File: src/rtl/slot_reel_engine.sv
// slot_reel_engine
//   Reel-spin and outcome generator. A play accepted while credit is
//   available spins three reels from a free-running LFSR, freezes them one
//   after another, judges the symbols and pulses result_valid with a win code.
//
// Build option:
//   SLOT_PAIR_WIN_EN  defined   -> exactly two equal symbols score win=01
//                     undefined -> only a triple scores (win=10)
//
// Ports:
//   clk           system clock
//   clear_n       asynchronous active-low reset
//   start         single-cycle play request
//   credit_ok     balance non-zero; sampled only when start is accepted
//   reel0..reel2  current symbol on each reel (3 bits each)
//   win           00 lose, 01 pair, 10 triple; held until the next judgement
//   result_valid  one-cycle pulse, win valid in this cycle
//   busy          high from the cycle after acceptance through result_valid

module slot_reel_engine #(
    parameter int PRESCALE   = 2,
    parameter int SPIN_TICKS = 4,
    parameter int STAGGER    = 2
) (
    input  logic       clk,
    input  logic       clear_n,
    input  logic       start,
    input  logic       credit_ok,
    output logic [2:0] reel0,
    output logic [2:0] reel1,
    output logic [2:0] reel2,
    output logic [1:0] win,
    output logic       result_valid,
    output logic       busy
);

    localparam int TOTAL = SPIN_TICKS + 2 * STAGGER;
    localparam int TW    = $clog2(TOTAL + 1);
    localparam int PW    = (PRESCALE > 1) ? $clog2(PRESCALE) : 1;

    localparam logic [TW-1:0] FREEZE0  = TW'(SPIN_TICKS);
    localparam logic [TW-1:0] FREEZE1  = TW'(SPIN_TICKS + STAGGER);
    localparam logic [TW-1:0] FREEZE2  = TW'(TOTAL);
    localparam logic [PW-1:0] PRE_LAST = PW'(PRESCALE - 1);

    typedef enum logic [1:0] {
        IDLE,
        SPIN,
        JUDGE,
        DONE
    } state_t;

    state_t        state;
    logic [15:0]   lfsr;
    logic [PW-1:0] presc_cnt;
    logic [TW-1:0] tick_cnt;
    logic [TW-1:0] tick_next;
    logic          frz0;
    logic          frz1;
    logic          tick;
    logic          triple;
    logic [1:0]    win_next;

    // Galois LFSR, x^16+x^14+x^13+x^11+1; free-running so the outcome
    // depends on when the player presses start.
    always_ff @(posedge clk or negedge clear_n) begin
        if (!clear_n) begin
            lfsr <= 16'hACE1;
        end else begin
            lfsr <= lfsr[0] ? ((lfsr >> 1) ^ 16'hB400) : (lfsr >> 1);
        end
    end

    always_comb begin
        tick      = (state == SPIN) && (presc_cnt == PRE_LAST);
        tick_next = tick_cnt + 1'b1;
        triple    = (reel0 == reel1) && (reel1 == reel2);
    end

`ifdef SLOT_PAIR_WIN_EN
    logic pair_any;
    always_comb begin
        pair_any = (reel0 == reel1) || (reel1 == reel2) || (reel0 == reel2);
        win_next = triple ? 2'b10 : (pair_any ? 2'b01 : 2'b00);
    end
`else
    always_comb begin
        win_next = triple ? 2'b10 : 2'b00;
    end
`endif

    always_ff @(posedge clk or negedge clear_n) begin
        if (!clear_n) begin
            state        <= IDLE;
            reel0        <= '0;
            reel1        <= '0;
            reel2        <= '0;
            win          <= '0;
            result_valid <= 1'b0;
            busy         <= 1'b0;
            presc_cnt    <= '0;
            tick_cnt     <= '0;
            frz0         <= 1'b0;
            frz1         <= 1'b0;
        end else begin
            result_valid <= 1'b0;
            case (state)
                IDLE: begin
                    presc_cnt <= '0;
                    tick_cnt  <= '0;
                    frz0      <= 1'b0;
                    frz1      <= 1'b0;
                    if (start && credit_ok) begin
                        state <= SPIN;
                        busy  <= 1'b1;
                    end
                end
                SPIN: begin
                    presc_cnt <= tick ? '0 : presc_cnt + 1'b1;
                    if (tick) begin
                        tick_cnt <= tick_next;
                        if (!frz0) reel0 <= lfsr[2:0];
                        if (!frz1) reel1 <= lfsr[5:3];
                        // reel 2 is the last to freeze, which is also the
                        // moment SPIN ends, so it needs no flag of its own
                        reel2 <= lfsr[8:6];
                        if (tick_next == FREEZE0) frz0 <= 1'b1;
                        if (tick_next == FREEZE1) frz1 <= 1'b1;
                        if (tick_next == FREEZE2) state <= JUDGE;
                    end
                end
                JUDGE: begin
                    win          <= win_next;
                    result_valid <= 1'b1;
                    state        <= DONE;
                end
                DONE: begin
                    busy  <= 1'b0;
                    state <= IDLE;
                end
                default: state <= IDLE;
            endcase
        end
    end

endmodule

File: config.mk
export PLATFORM = asap7
export DESIGN_NAME = slot_reel_engine
export DESIGN_NICKNAME = d
export VERILOG_FILES = /design/src/rtl/slot_reel_engine.sv
export SDC_FILE = /design/constraint.sdc
export NUM_CORES = 1
export LEC_CHECK = 0
export BUFFER_PORTS_ARGS = -buffer_cell BUFx4_ASAP7_75t_R
export CAP_MARGIN = 20
export CORE_MARGIN = 1.5
export CORE_UTILIZATION = 45
export CORNER = TC
export DETAILED_ROUTE_END_ITERATION = 7
export PLACE_DENSITY = 0.69
export SLEW_MARGIN = 30
export SYNTH_ARGS = -nofsm -noshare
export SYNTH_HDL_FRONTEND = slang
export SYNTH_SLANG_ARGS = --single-unit
export TNS_END_PERCENT = 5
File: constraint.sdc
# times in ps, capacitances in fF
create_clock -name clk -period 630 [get_ports clk]
set_clock_uncertainty 10 [all_clocks]
set_input_delay 31.5 -clock clk [delete_from_list [all_inputs] [get_ports clk]]
set_output_delay 31.5 -clock clk [all_outputs]
set_load 0.5 [all_outputs]
[Word-level counts from Yosys, hierarchy flattened]
Index checks and enable logic that the tools add are counted.
Cells by class
  reductions and logical operators: 14
  mux-type cells: 19
  add/sub/neg operators: 2
  eq/ne operators: 13
  bitwise gates (word level): 3
Operators with widths (number)
  $mux W16: 1
  $reduce_and A3 Y1: 5
  $eq A4 B3 Y1 const B: 2
  $mux W2: 4
  $pmux W1 S2: 4
  $pmux W2 S4: 1
  $pmux W4 S2: 1
  $mux W1: 7
  $eq A3 B3 Y1: 2
  $ne A2 B1 Y1 const B: 3
  $reduce_and A2 Y1: 3
  $add A4 B1 Y4 const B: 1
  $eq A2 B2 Y1 const B: 2
  $eq A4 B4 Y1 const B: 1
  $mux W4: 1
  $ne A2 B2 Y1 const B: 2
  $not A3 Y4: 1
  $reduce_bool A2 Y1: 2
  $logic_and A1 B1 Y1: 3
  $eq A2 B1 Y1 const B: 1
  $logic_not A2 Y1: 1
  $not A1 Y1: 2
  $add A1 B1 Y1 const B: 1
Word-level totals
  output and inout port bits: 13
  register bits: 38
  bits of input ports: 4
  logic and storage cells: 63

[Logic depth before layout (Yosys ltp)]
Gate-level depths: netlist of run 1.
  word-level depth: 5
  depth in mapped cells: 7
  depth with buffers taken out: 4

[Worst setup path after synthesis of run 1]
OpenSTA, ideal clock, no wires.
  kind: flip-flop to flip-flop
  from: reg state[1]
  to: reg tick_cnt[1]
  required time: 591.7 ps
  setup time: 28.3 ps
  arrival: 186.6 ps
  period minus slack after synthesis: 224.9 ps
  setup slack: 405.1 ps
  stages on the path, launching flop included: 5
  cell sequence: DFFASRHQNx1 -> INVx1 -> OR3x1 -> OR3x1 -> OAI21x1
On the way
  cells in the longest elaborated chain, start to end: 4
  elaborated cells between the ends (all ways): 7
  classes of those cells: eq/ne: 2; mux: 1; reduce/logical: 4
Ends and longest elaborated chain
  from (decl): RTL line 53  | state_t state;
  from (signal assigned): RTL line 94  | state <= IDLE;
  from (signal assigned): RTL line 114  | state <= SPIN;
  from (signal assigned): RTL line 129  | if (tick_next == FREEZE2) state <= JUDGE;
  $eq A2 B1 Y1: RTL line 75, 107
  $logic_and A1 B1 Y1: RTL line 75  | tick = (state == SPIN) && (presc_cnt == PRE_LAST);
  $ne A2 B2 Y1 (no source line)
  $reduce_and A2 Y1 (no source line)
  to (signal assigned): RTL line 121  | tick_cnt <= tick_next;
  to (decl): RTL line 56  | logic [TW-1:0] tick_cnt;
Parallel ways exist; a longest one is shown, timed or not.
A chain may end at the register's enable or synchronous reset.

[Final worst setup path of run 1]
  from: reg state[0]
  to: reg reel1[1]
On the way
  cells in the longest elaborated chain, start to end: 3
Ends and longest elaborated chain
  $eq A2 B1 Y1 (*): RTL line 75, 107
  $logic_and A1 B1 Y1: RTL line 75
  $reduce_and A3 Y1 (no source line) (*)
  to (signal assigned): RTL line 123  | if (!frz1) reel1 <= lfsr[5:3];
  to (decl): RTL line 30  | output logic [2:0] reel1,
Mark *: on every way between the ends. The rest lies on a longest branch, timed or not.

==> results.json, run 1 <==
{
  "outcome": "completed",
  "ys_async_sr_fraction": 1.000,
  "layout_common_cells": "DFFASRHQNx1 (37), TIEHIx1 (37), INVx1 (30), BUFx4 (15), AO21x1 (14)",
  "vdd_drop_max_mv": 1.686,
  "pwr-share-comb": 0.447,
  "setup_tns_ps": 0,
  "final_util": 0.5559,
  "setup_viol": 0,
  "cp_max_fo": 19,
  "power_frac_seq": 0.386,
  "tightest_slew_ps": 160.2,
  "max_stage_delay_ps": 95,
  "ys_seq_elements": 37,
  "rows": 26,
  "drt_iter0_markers": 23,
  "die_h_um": 10.16,
  "grt_start_max_net_pins": 30,
  "dr_total_vias": 1380,
  "syn_inst": 141,
  "wirelength_um": 367,
  "switching_share": 0.3727,
  "grt_pass1_wl_um": 625,
  "fillCellCount": 252,
  "wl_per_cell_um": 1.468,
  "viasPerCell": 5.520,
  "worstPathCellList": "INVx4 > AND3x1 > AO21x1 > OA21x2",
  "ant_nets": 0,
  "dr.pass1.iters": 3,
  "multiInputGateArea_um2": 6.692,
  "drive_above_1_share": 0.2576,
  "synth_cell_types": 26,
  "maxCapViolCount": 0,
  "clockRootBuffer": "BUFx2",
  "rsz0062_at_grt": "no",
  "p_sw_w": 0.00008545,
  "slowest_stage": "DFFASRHQNx1",
  "p_clk_frac": 0.167,
  "slew_headroom": 0.4993,
  "overflow": 0,
  "critPathKind": "register to register",
  "syn_area_um2": 23.05,
  "powerDensity_nw_per_um2": 8242,
  "cts_sinks": 37,
  "leakagePower_nw": 16.63,
  "hold_viol_final": 0,
  "period_share": 0.4704,
  "io_buffers": 15,
  "yosys_most_used_dff": "DFFASRHQNx1",
  "internal_power_w": 0.0001438,
  "dieArea_um2": 103.2,
  "postCtsSetupBuffers": 0,
  "drv_slew": 0,
  "n_antenna_cell": 0,
  "required_ps": 658,
  "clk_latency_ps": 53,
  "period_needed_ps": 296.3,
  "yosysSeqAreaShare": 0.6085,
  "max_freq_ghz": 3.375,
  "start_util": 0.4607,
  "yosysWarnings": 1,
  "arrival_ps": 324,
  "io-pin-count": 17,
  "htreeDepth": 2,
  "grtUsageTotal": 0.04809,
  "drc": 0,
  "cts_buffers": 5,
  "end_kind": "register",
  "min-delay-path-class": "primary input to register",
  "cp-start-kind": "register",
  "hold_ws_ps": 9.029,
  "die_w_um": 10.16,
  "syn_area_per_cell_um2": 0.1635,
  "clock_path_buffers": 2,
  "path_clk_slew_ps": 36,
  "grt_pass1_vias": 1337,
  "placeableCoreArea_um2": 50.04,
  "num-nets-final": 201,
  "cts_tree": "done",
  "post-dp-hpwl_um": 270.2,
  "area_delta_synth_final_pct": 20.68,
  "seqCellArea_um2": 14.03,
  "gp_congestion": 0.5721
}
## flip-flops by register name, indices dropped and copies added (netlist names)
name / cells
reel0: 3
result_valid: 1
reel2: 3
busy: 1
reel1: 3
tick_cnt: 4
state: 2
presc_cnt: 1
win: 1
frz1: 1
frz0: 1
lfsr: 16
## path summary, 6_finish.rpt
path	from	end	slack [ps]	cells past startpoint
max	state[0]	reel1[1]	334	4
min	credit_ok	state[0]	9	3
max reg2reg	state[0]	reel1[1]	334	4
min reg2reg	lfsr[10]	lfsr[9]	34	1
max in group asynchronous	clear_n	tick_cnt[0]	505	5
min in group asynchronous	clear_n	lfsr[6]	16	4
## layout make-up
cell class	instances	share of cell area
well taps	52	0.05451
clock buffers	6	0.01939
clock inverters	2	0.005765
repair buffers	19	0.06551
flip-flops and latches	37	0.5042
inverters	31	0.05031
multi-input cells	65	0.2406
tie cells	38	0.05975
## worst max-delay path: cells and delay by family (launching register included)
kind	cells	cell delay (ps)
AO/OA/AOI/OAI	2	61
buffers and inverters	1	20
flip-flops	1	95
AND/OR/NAND/NOR	1	90
## cell usage after synthesis (2+ instances only)
cell type     n  area (µm²)
AND2x2        2      0.1750
AND3x1        9      0.7873
AO21x1       14       1.225
AO22x2        2      0.2916
AOI21x1       2      0.2333
BUFx2         2      0.1458
BUFx6f        3      0.4374
DFFASRHQNx1  37       14.03
INVx1        30       1.312
NAND2x1       5      0.4374
NOR2x1        2      0.1750
OA21x2       12       1.225
OAI21x1       2      0.2333
OR3x1         4      0.3499
OR4x1         2      0.2041
XOR2x2        3      0.4811
## cells by family (layout without fill, tap and decap cells)
kind of cell	Yosys count	in the layout	synth area share
buffers and inverters	37	58	0.09741
AO/OA/AOI/OAI	35	35	0.1594
AND/OR/NAND/NOR	27	27	0.1101
flip-flops	37	37	0.6085
other	2	38	0.003795
XOR/XNOR	3	3	0.02087
## what timing repair did
item | 4_1_cts | 5_1_grt
hold endpoints to repair | 37 | 0
setup endpoints to repair | 0 | 0
hold buffers | 4 | 0
resized for setup | 0 | 0
## power groups by stage
| stage | Sequential (W) | Clock [W] | Combinational [W] |
|---|---|---|---|
| after floorplan | 0.0000839 | 0 | 0.0000944 |
| after global placement | 0.0000900 | 0 | 0.000100 |
| after detailed placement | 0.0000905 | 0 | 0.000102 |
| after CTS | 0.0000885 | 0.0000389 | 0.000103 |
| after global routing | 0.0000897 | 0.0000410 | 0.000108 |
| final | 0.0000885 | 0.0000384 | 0.000102 |
## per-stage QoR
stage	instance area (µm²)	total power, W	setup slack (ps)	cells
final	27.82	0.0002293	333.7	250
after global routing	27.82	0.0002382	326.8	250
after CTS	27.82	0.0002299	337.2	250
after detailed placement	26.83	0.0001923	343.7	238
after global placement	26.83	0.0001903	349.9	238
after floorplan	24.63	0.0001783	405.1	177
## routing by layer
metal / up-vias / wire length, µm / track usage
M6: 0 / 0 / 0
M7: - / 0 / 0
M5: 0 / 13 / 0.01744
M2: 775 / 143 / 0.1084
M1: 516 / - / -
M3: 71 / 183 / 0.09459
M4: 18 / 26 / 0.01482
Note: power is estimated with default switching activity, not from simulation.
==> run 2: changes to the inputs <==
==> constraint.sdc (replaced) <==
# times in ps, capacitances in fF
create_clock -name clk -period 285 [get_ports clk]
set_clock_uncertainty 10 [all_clocks]
set_input_delay 14.25 -clock clk [delete_from_list [all_inputs] [get_ports clk]]
set_output_delay 14.25 -clock clk [all_outputs]
set_load 0.5 [all_outputs]
==> results.json, run 2 (synthesized netlist as in run 1, its figures left out) <==
{
  "ant_nets": 0,
  "clock_path_buffers": 2,
  "postCtsSetupBuffers": 0,
  "viasPerCell": 5.439,
  "cts_buffers": 5,
  "io_buffers": 15,
  "post-dp-hpwl_um": 274.8,
  "placeableCoreArea_um2": 50.04,
  "r2r_start": "presc_cnt",
  "drt-m2-wl_um": 140,
  "cts_sinks": 37,
  "reg_top3": "lfsr: 16 flops, tick_cnt: 4 flops",
  "arrival_ps": 274,
  "cts_tree": "done",
  "layout_common_cells": "DFFASRHQNx1 (37), TIEHIx1 (37), INVx1 (30), BUFx4 (15), AO21x1 (14)",
  "grt_start_max_net_pins": 38,
  "htreeDepth": 2,
  "grtUsageTotal": 0.04969,
  "maxCapViolCount": 0,
  "setup_tns_ps": 0,
  "gp_congestion": 0.5590,
  "max_stage_delay_ps": 82,
  "clockRootBuffer": "BUFx2",
  "dieArea_um2": 103.2,
  "end_kind": "register",
  "required_ps": 314,
  "slowest_stage": "DFFASRHQNx1",
  "drt_iter0_markers": 15,
  "critPathKind": "register to register",
  "min-delay-path-class": "primary input to asynchronous set/reset pin",
  "clk_latency_ps": 54,
  "cts_resized": 0,
  "wirelength_um": 369,
  "dr_total_vias": 1376,
  "final_util": 0.5597,
  "hold_viol_final": 0,
  "wl_m4_um": 29,
  "critical_path.top_delay_family": "flip-flops",
  "slew_headroom": 0.4272,
  "setup_viol": 0,
  "rows": 26,
  "vdd_drop_max_mv": 3.062,
  "rsz0062_at_grt": "no",
  "area_delta_synth_final_pct": 21.51,
  "max_freq_ghz": 4.074,
  "timing.critical_path.buf_inv": 2,
  "path_clk_slew_ps": 38,
  "start_util": 0.4607,
  "die_w_um": 10.16,
  "die_h_um": 10.16,
  "rr_worst_depth": 5,
  "grt_pass1_wl_um": 651,
  "dr.pass1.iters": 2,
  "powerDensity_nw_per_um2": 18140,
  "largest_register_ff_count": 16,
  "io-pin-count": 17,
  "cts_hold_buffers": 4,
  "overflow": 0,
  "tightest_slew_ps": 183.3,
  "drv_slew": 0,
  "grt_pass1_vias": 1378,
  "drive_above_1_share": 0.2687,
  "cp-start-kind": "register",
  "leakagePower_nw": 16.87,
  "n_antenna_cell": 0,
  "worstPathCellList": "INVx1 > AND3x1 > BUFx3 > AO21x1 > OA21x2",
  "drc": 0,
  "reg2reg_to": "reel1[2]",
  "outcome": "completed",
  "cp_max_fo": 19,
  "num-nets-final": 204,
  "regMostFlops": "lfsr",
  "period_needed_ps": 245.5,
  "period_share": 0.8612,
  "wl_m3_um": 186,
  "wl_per_cell_um": 1.458,
  "reg2reg_slack_ps": 40
}
## run 2: changes by cell type in the layout (fill, tap and decap cells not counted)
cell   previous run  this run
INVx5             0         1
BUFx3             0         3
BUFx8             1         0
## run 2: final cells by class
class / instances / area, µm²
fill: 263 / 22.03
inverter: 31 / 1.400
multi-input combinational: 65 / 6.692
timing repair buffer: 22 / 2.085
sequential: 37 / 14.03
clock inverter: 3 / 0.2624
clock buffer: 5 / 0.3645
tie: 38 / 1.662
tap: 52 / 1.516
## run 2: per-stage QoR
step | cells | cell area [µm²] | hold WS (ps) | total power [W] | setup slack [ps]
floorplan | 177 | 24.63 | -22.42 | 0.0003942 | 60.10
global placement | 241 | 27.09 | 25.41 | 0.0004291 | 46.81
detailed placement | 241 | 27.09 | 26.28 | 0.0004321 | 46.65
CTS | 253 | 28.01 | 5.326 | 0.0005112 | 40.63
global route | 253 | 28.01 | 3.459 | 0.0005313 | 31.56
finish | 253 | 28.01 | 5.684 | 0.0005080 | 39.55
## run 2: metal layers
metal / share of wire / vias to the layer above / track usage
M2: 0.38 / 752 / 0.1114
M1: - / 522 / -
M5: 0.033 / 0 / 0.01537
M6: 0 / 0 / 0
M7: 0 / - / 0
M4: 0.079 / 17 / 0.01963
M3: 0.50 / 85 / 0.09674
## run 2: where the power goes
group	switching (W)	total (W)	leakage, nW	internal (W)
logic	0.000110	0.000240	10.5	0.000130
registers	0.0000282	0.000189	5.74	0.000161
clock network	0.0000554	0.0000788	0.648	0.0000234
total	0.000193	0.000508	16.9	0.000315
## run 2: worst reg2reg max path, delay by kind of cell, from the launching register on
kind / cells / stage delay, ps
AND/OR/NAND/NOR: 1 / 27
flip-flops: 1 / 82
AO/OA/AOI/OAI: 2 / 53
buffers and inverters: 2 / 60
## run 2: how the worst max path moves through the flow
stage,from,to,slack [ps],cells past startpoint
6_report,presc_cnt,reel1[2],40,5
2_1_floorplan,state[1],tick_cnt[1],60,4
3_5_place_dp,state[1],tick_cnt[1],47,4
3_3_place_gp,state[1],tick_cnt[1],47,4
4_1_cts,presc_cnt,reel0[2],41,5
5_1_grt,presc_cnt,reel1[1],32,5
==> run 3: changes to the inputs <==
==> constraint.sdc (replaced) <==
# times in ps, capacitances in fF
create_clock -name clk -period 245 [get_ports clk]
set_clock_uncertainty 10 [all_clocks]
set_input_delay 12.25 -clock clk [delete_from_list [all_inputs] [get_ports clk]]
set_output_delay 12.25 -clock clk [all_outputs]
set_load 0.5 [all_outputs]
==> results.json, run 3 (synthesized netlist as in run 1, its figures left out) <==
{
  "outcome": "completed",
  "grtUsagem2": 0.1059,
  "grt_pass1_vias": 1281,
  "slew_headroom": 0.4571,
  "io_buffers": 15,
  "clock_path_buffers": 2,
  "maxCapViolCount": 0,
  "start_util": 0.4607,
  "min-delay-path-class": "primary input to register",
  "wl_m4_um": 27,
  "io-pin-count": 17,
  "num-nets-final": 208,
  "clockRootBuffer": "BUFx2",
  "cts_buffers": 5,
  "use_m3": 0.08753,
  "cp-start-kind": "register",
  "powerDensity_nw_per_um2": 21680,
  "gp_congestion": 0.5518,
  "wl_per_cell_um": 1.412,
  "grtUsageTotal": 0.04612,
  "n_antenna_cell": 0,
  "regMostFlops": "lfsr",
  "clk_latency_ps": 53,
  "cts_tree": "done",
  "wl_m3_um": 181,
  "dr_total_vias": 1418,
  "final_cells": 257,
  "rsz0062_at_grt": "no",
  "wirelength_um": 363,
  "tightest_slew_ps": 173.7,
  "place_inst": 243,
  "drive_above_1_share": 0.2829,
  "largest_register_ff_count": 16,
  "setup_viol": 0,
  "use_m4": 0.01803,
  "period_needed_ps": 233.1,
  "hold_viol_final": 0,
  "htreeDepth": 2,
  "leakagePower_nw": 17.79,
  "grt_start_max_net_pins": 38,
  "grt_busiest_layer": "M2",
  "multiInputGateArea_um2": 6.692,
  "fillCellCount": 265,
  "max_stage_delay_ps": 81,
  "max_freq_ghz": 4.290,
  "period_share": 0.9515,
  "arrival_ps": 260,
  "path_clk_slew_ps": 37,
  "grt_pass1_wl_um": 603,
  "reg_top3": "lfsr: 16 flops, tick_cnt: 4 flops",
  "dr.pass1.iters": 3,
  "vdd_drop_max_mv": 4.184,
  "layout_common_cells": "DFFASRHQNx1 (37), TIEHIx1 (37), INVx1 (30), BUFx4 (15), AO21x1 (14)",
  "placeableCoreArea_um2": 50.04,
  "drt-m2-wl_um": 144,
  "drv_slew": 0,
  "dieArea_um2": 103.2,
  "overflow": 0,
  "cts_sinks": 37,
  "die_h_um": 10.16,
  "seqCellArea_um2": 14.03,
  "setup_tns_ps": 0,
  "slowest_stage": "DFFASRHQNx1",
  "viasPerCell": 5.518,
  "area_delta_synth_final_pct": 23.91,
  "die_w_um": 10.16,
  "required_ps": 272,
  "end_kind": "register",
  "critPathKind": "register to register",
  "ant_nets": 0,
  "drc": 0,
  "worstPathCellList": "INVx4 > AND3x1 > BUFx6f > AO21x1 > OA21x2",
  "fin_total_pwr_w": 0.0006193,
  "drt_iter0_markers": 27,
  "cts_resized": 0,
  "post-dp-hpwl_um": 270.5,
  "rows": 26,
  "cp_max_fo": 19
}
==> run 3: changes by cell type in the layout (fill, tap and decap cells not counted), sizes merged <==
cell,before,now
BUF,27,32
INV,34,33
==> run 3: what timing repair did <==
action	CTS	global route
hold endpoints to repair	38	0
endpoints found under the setup margin	0	1
setup buffers	0	2
hold buffers	4	0
==> run 3: per-stage QoR <==
step	util	hold WS (ps)	worst slack (ps)	area, µm²
6_report	0.5708	5.122	11.88	28.56
2_1_floorplan	-	-24.42	20.10	24.63
5_1_grt	0.5708	3.164	5.717	28.56
4_1_cts	0.5673	4.091	8.908	28.39
3_3_place_gp	0.5460	23.90	24.27	27.32
3_5_place_dp	0.5460	23.04	19.04	27.32
==> run 3: path summary, 6_finish.rpt <==
| path | from | end | slack [ps] | depth (start not counted) |
|---|---|---|---|---|
| max | state[0] | reel0[1] | 12 | 5 |
| min | start | busy | 5 | 4 |
| max reg2reg | state[0] | reel0[1] | 12 | 5 |
| min reg2reg | lfsr[10] | lfsr[9] | 36 | 1 |
| max in group asynchronous | clear_n | lfsr[10] | 130 | 3 |
| min in group asynchronous | clear_n | reel0[0] | 8 | 3 |
==> run 3: final cells by class <==
class | instances | area share
Clock buffer | 6 | 0.01991
Clock inverter | 2 | 0.007147
Inverter | 31 | 0.04900
Multi-Input combinational cell | 65 | 0.2343
Sequential cell | 37 | 0.4911
Tap cell | 52 | 0.05309
Tie cell | 38 | 0.05819
Timing Repair Buffer | 26 | 0.08729
==> run 3: power by group <==
group          switching, W  internal (W)  total [W]
clock network     0.0000628     0.0000428   0.000106
logic              0.000133      0.000163   0.000295
registers         0.0000310      0.000187   0.000218
==> run 3: metal layers <==
layer / vias up / share of wire
M7: - / 0
M3: 80 / 0.50
M2: 790 / 0.40
M6: 0 / 0
M4: 18 / 0.074
M1: 530 / -
M5: 0 / 0.028
==> run 3: worst max-delay path: cells and delay by family, from the launching register on <==
kind	cells	cell delay (ps)
and+or+nand+nor	1	30
buffers and inverters	2	46
AOI/OAI and AO/OA	2	47
DFF	1	81
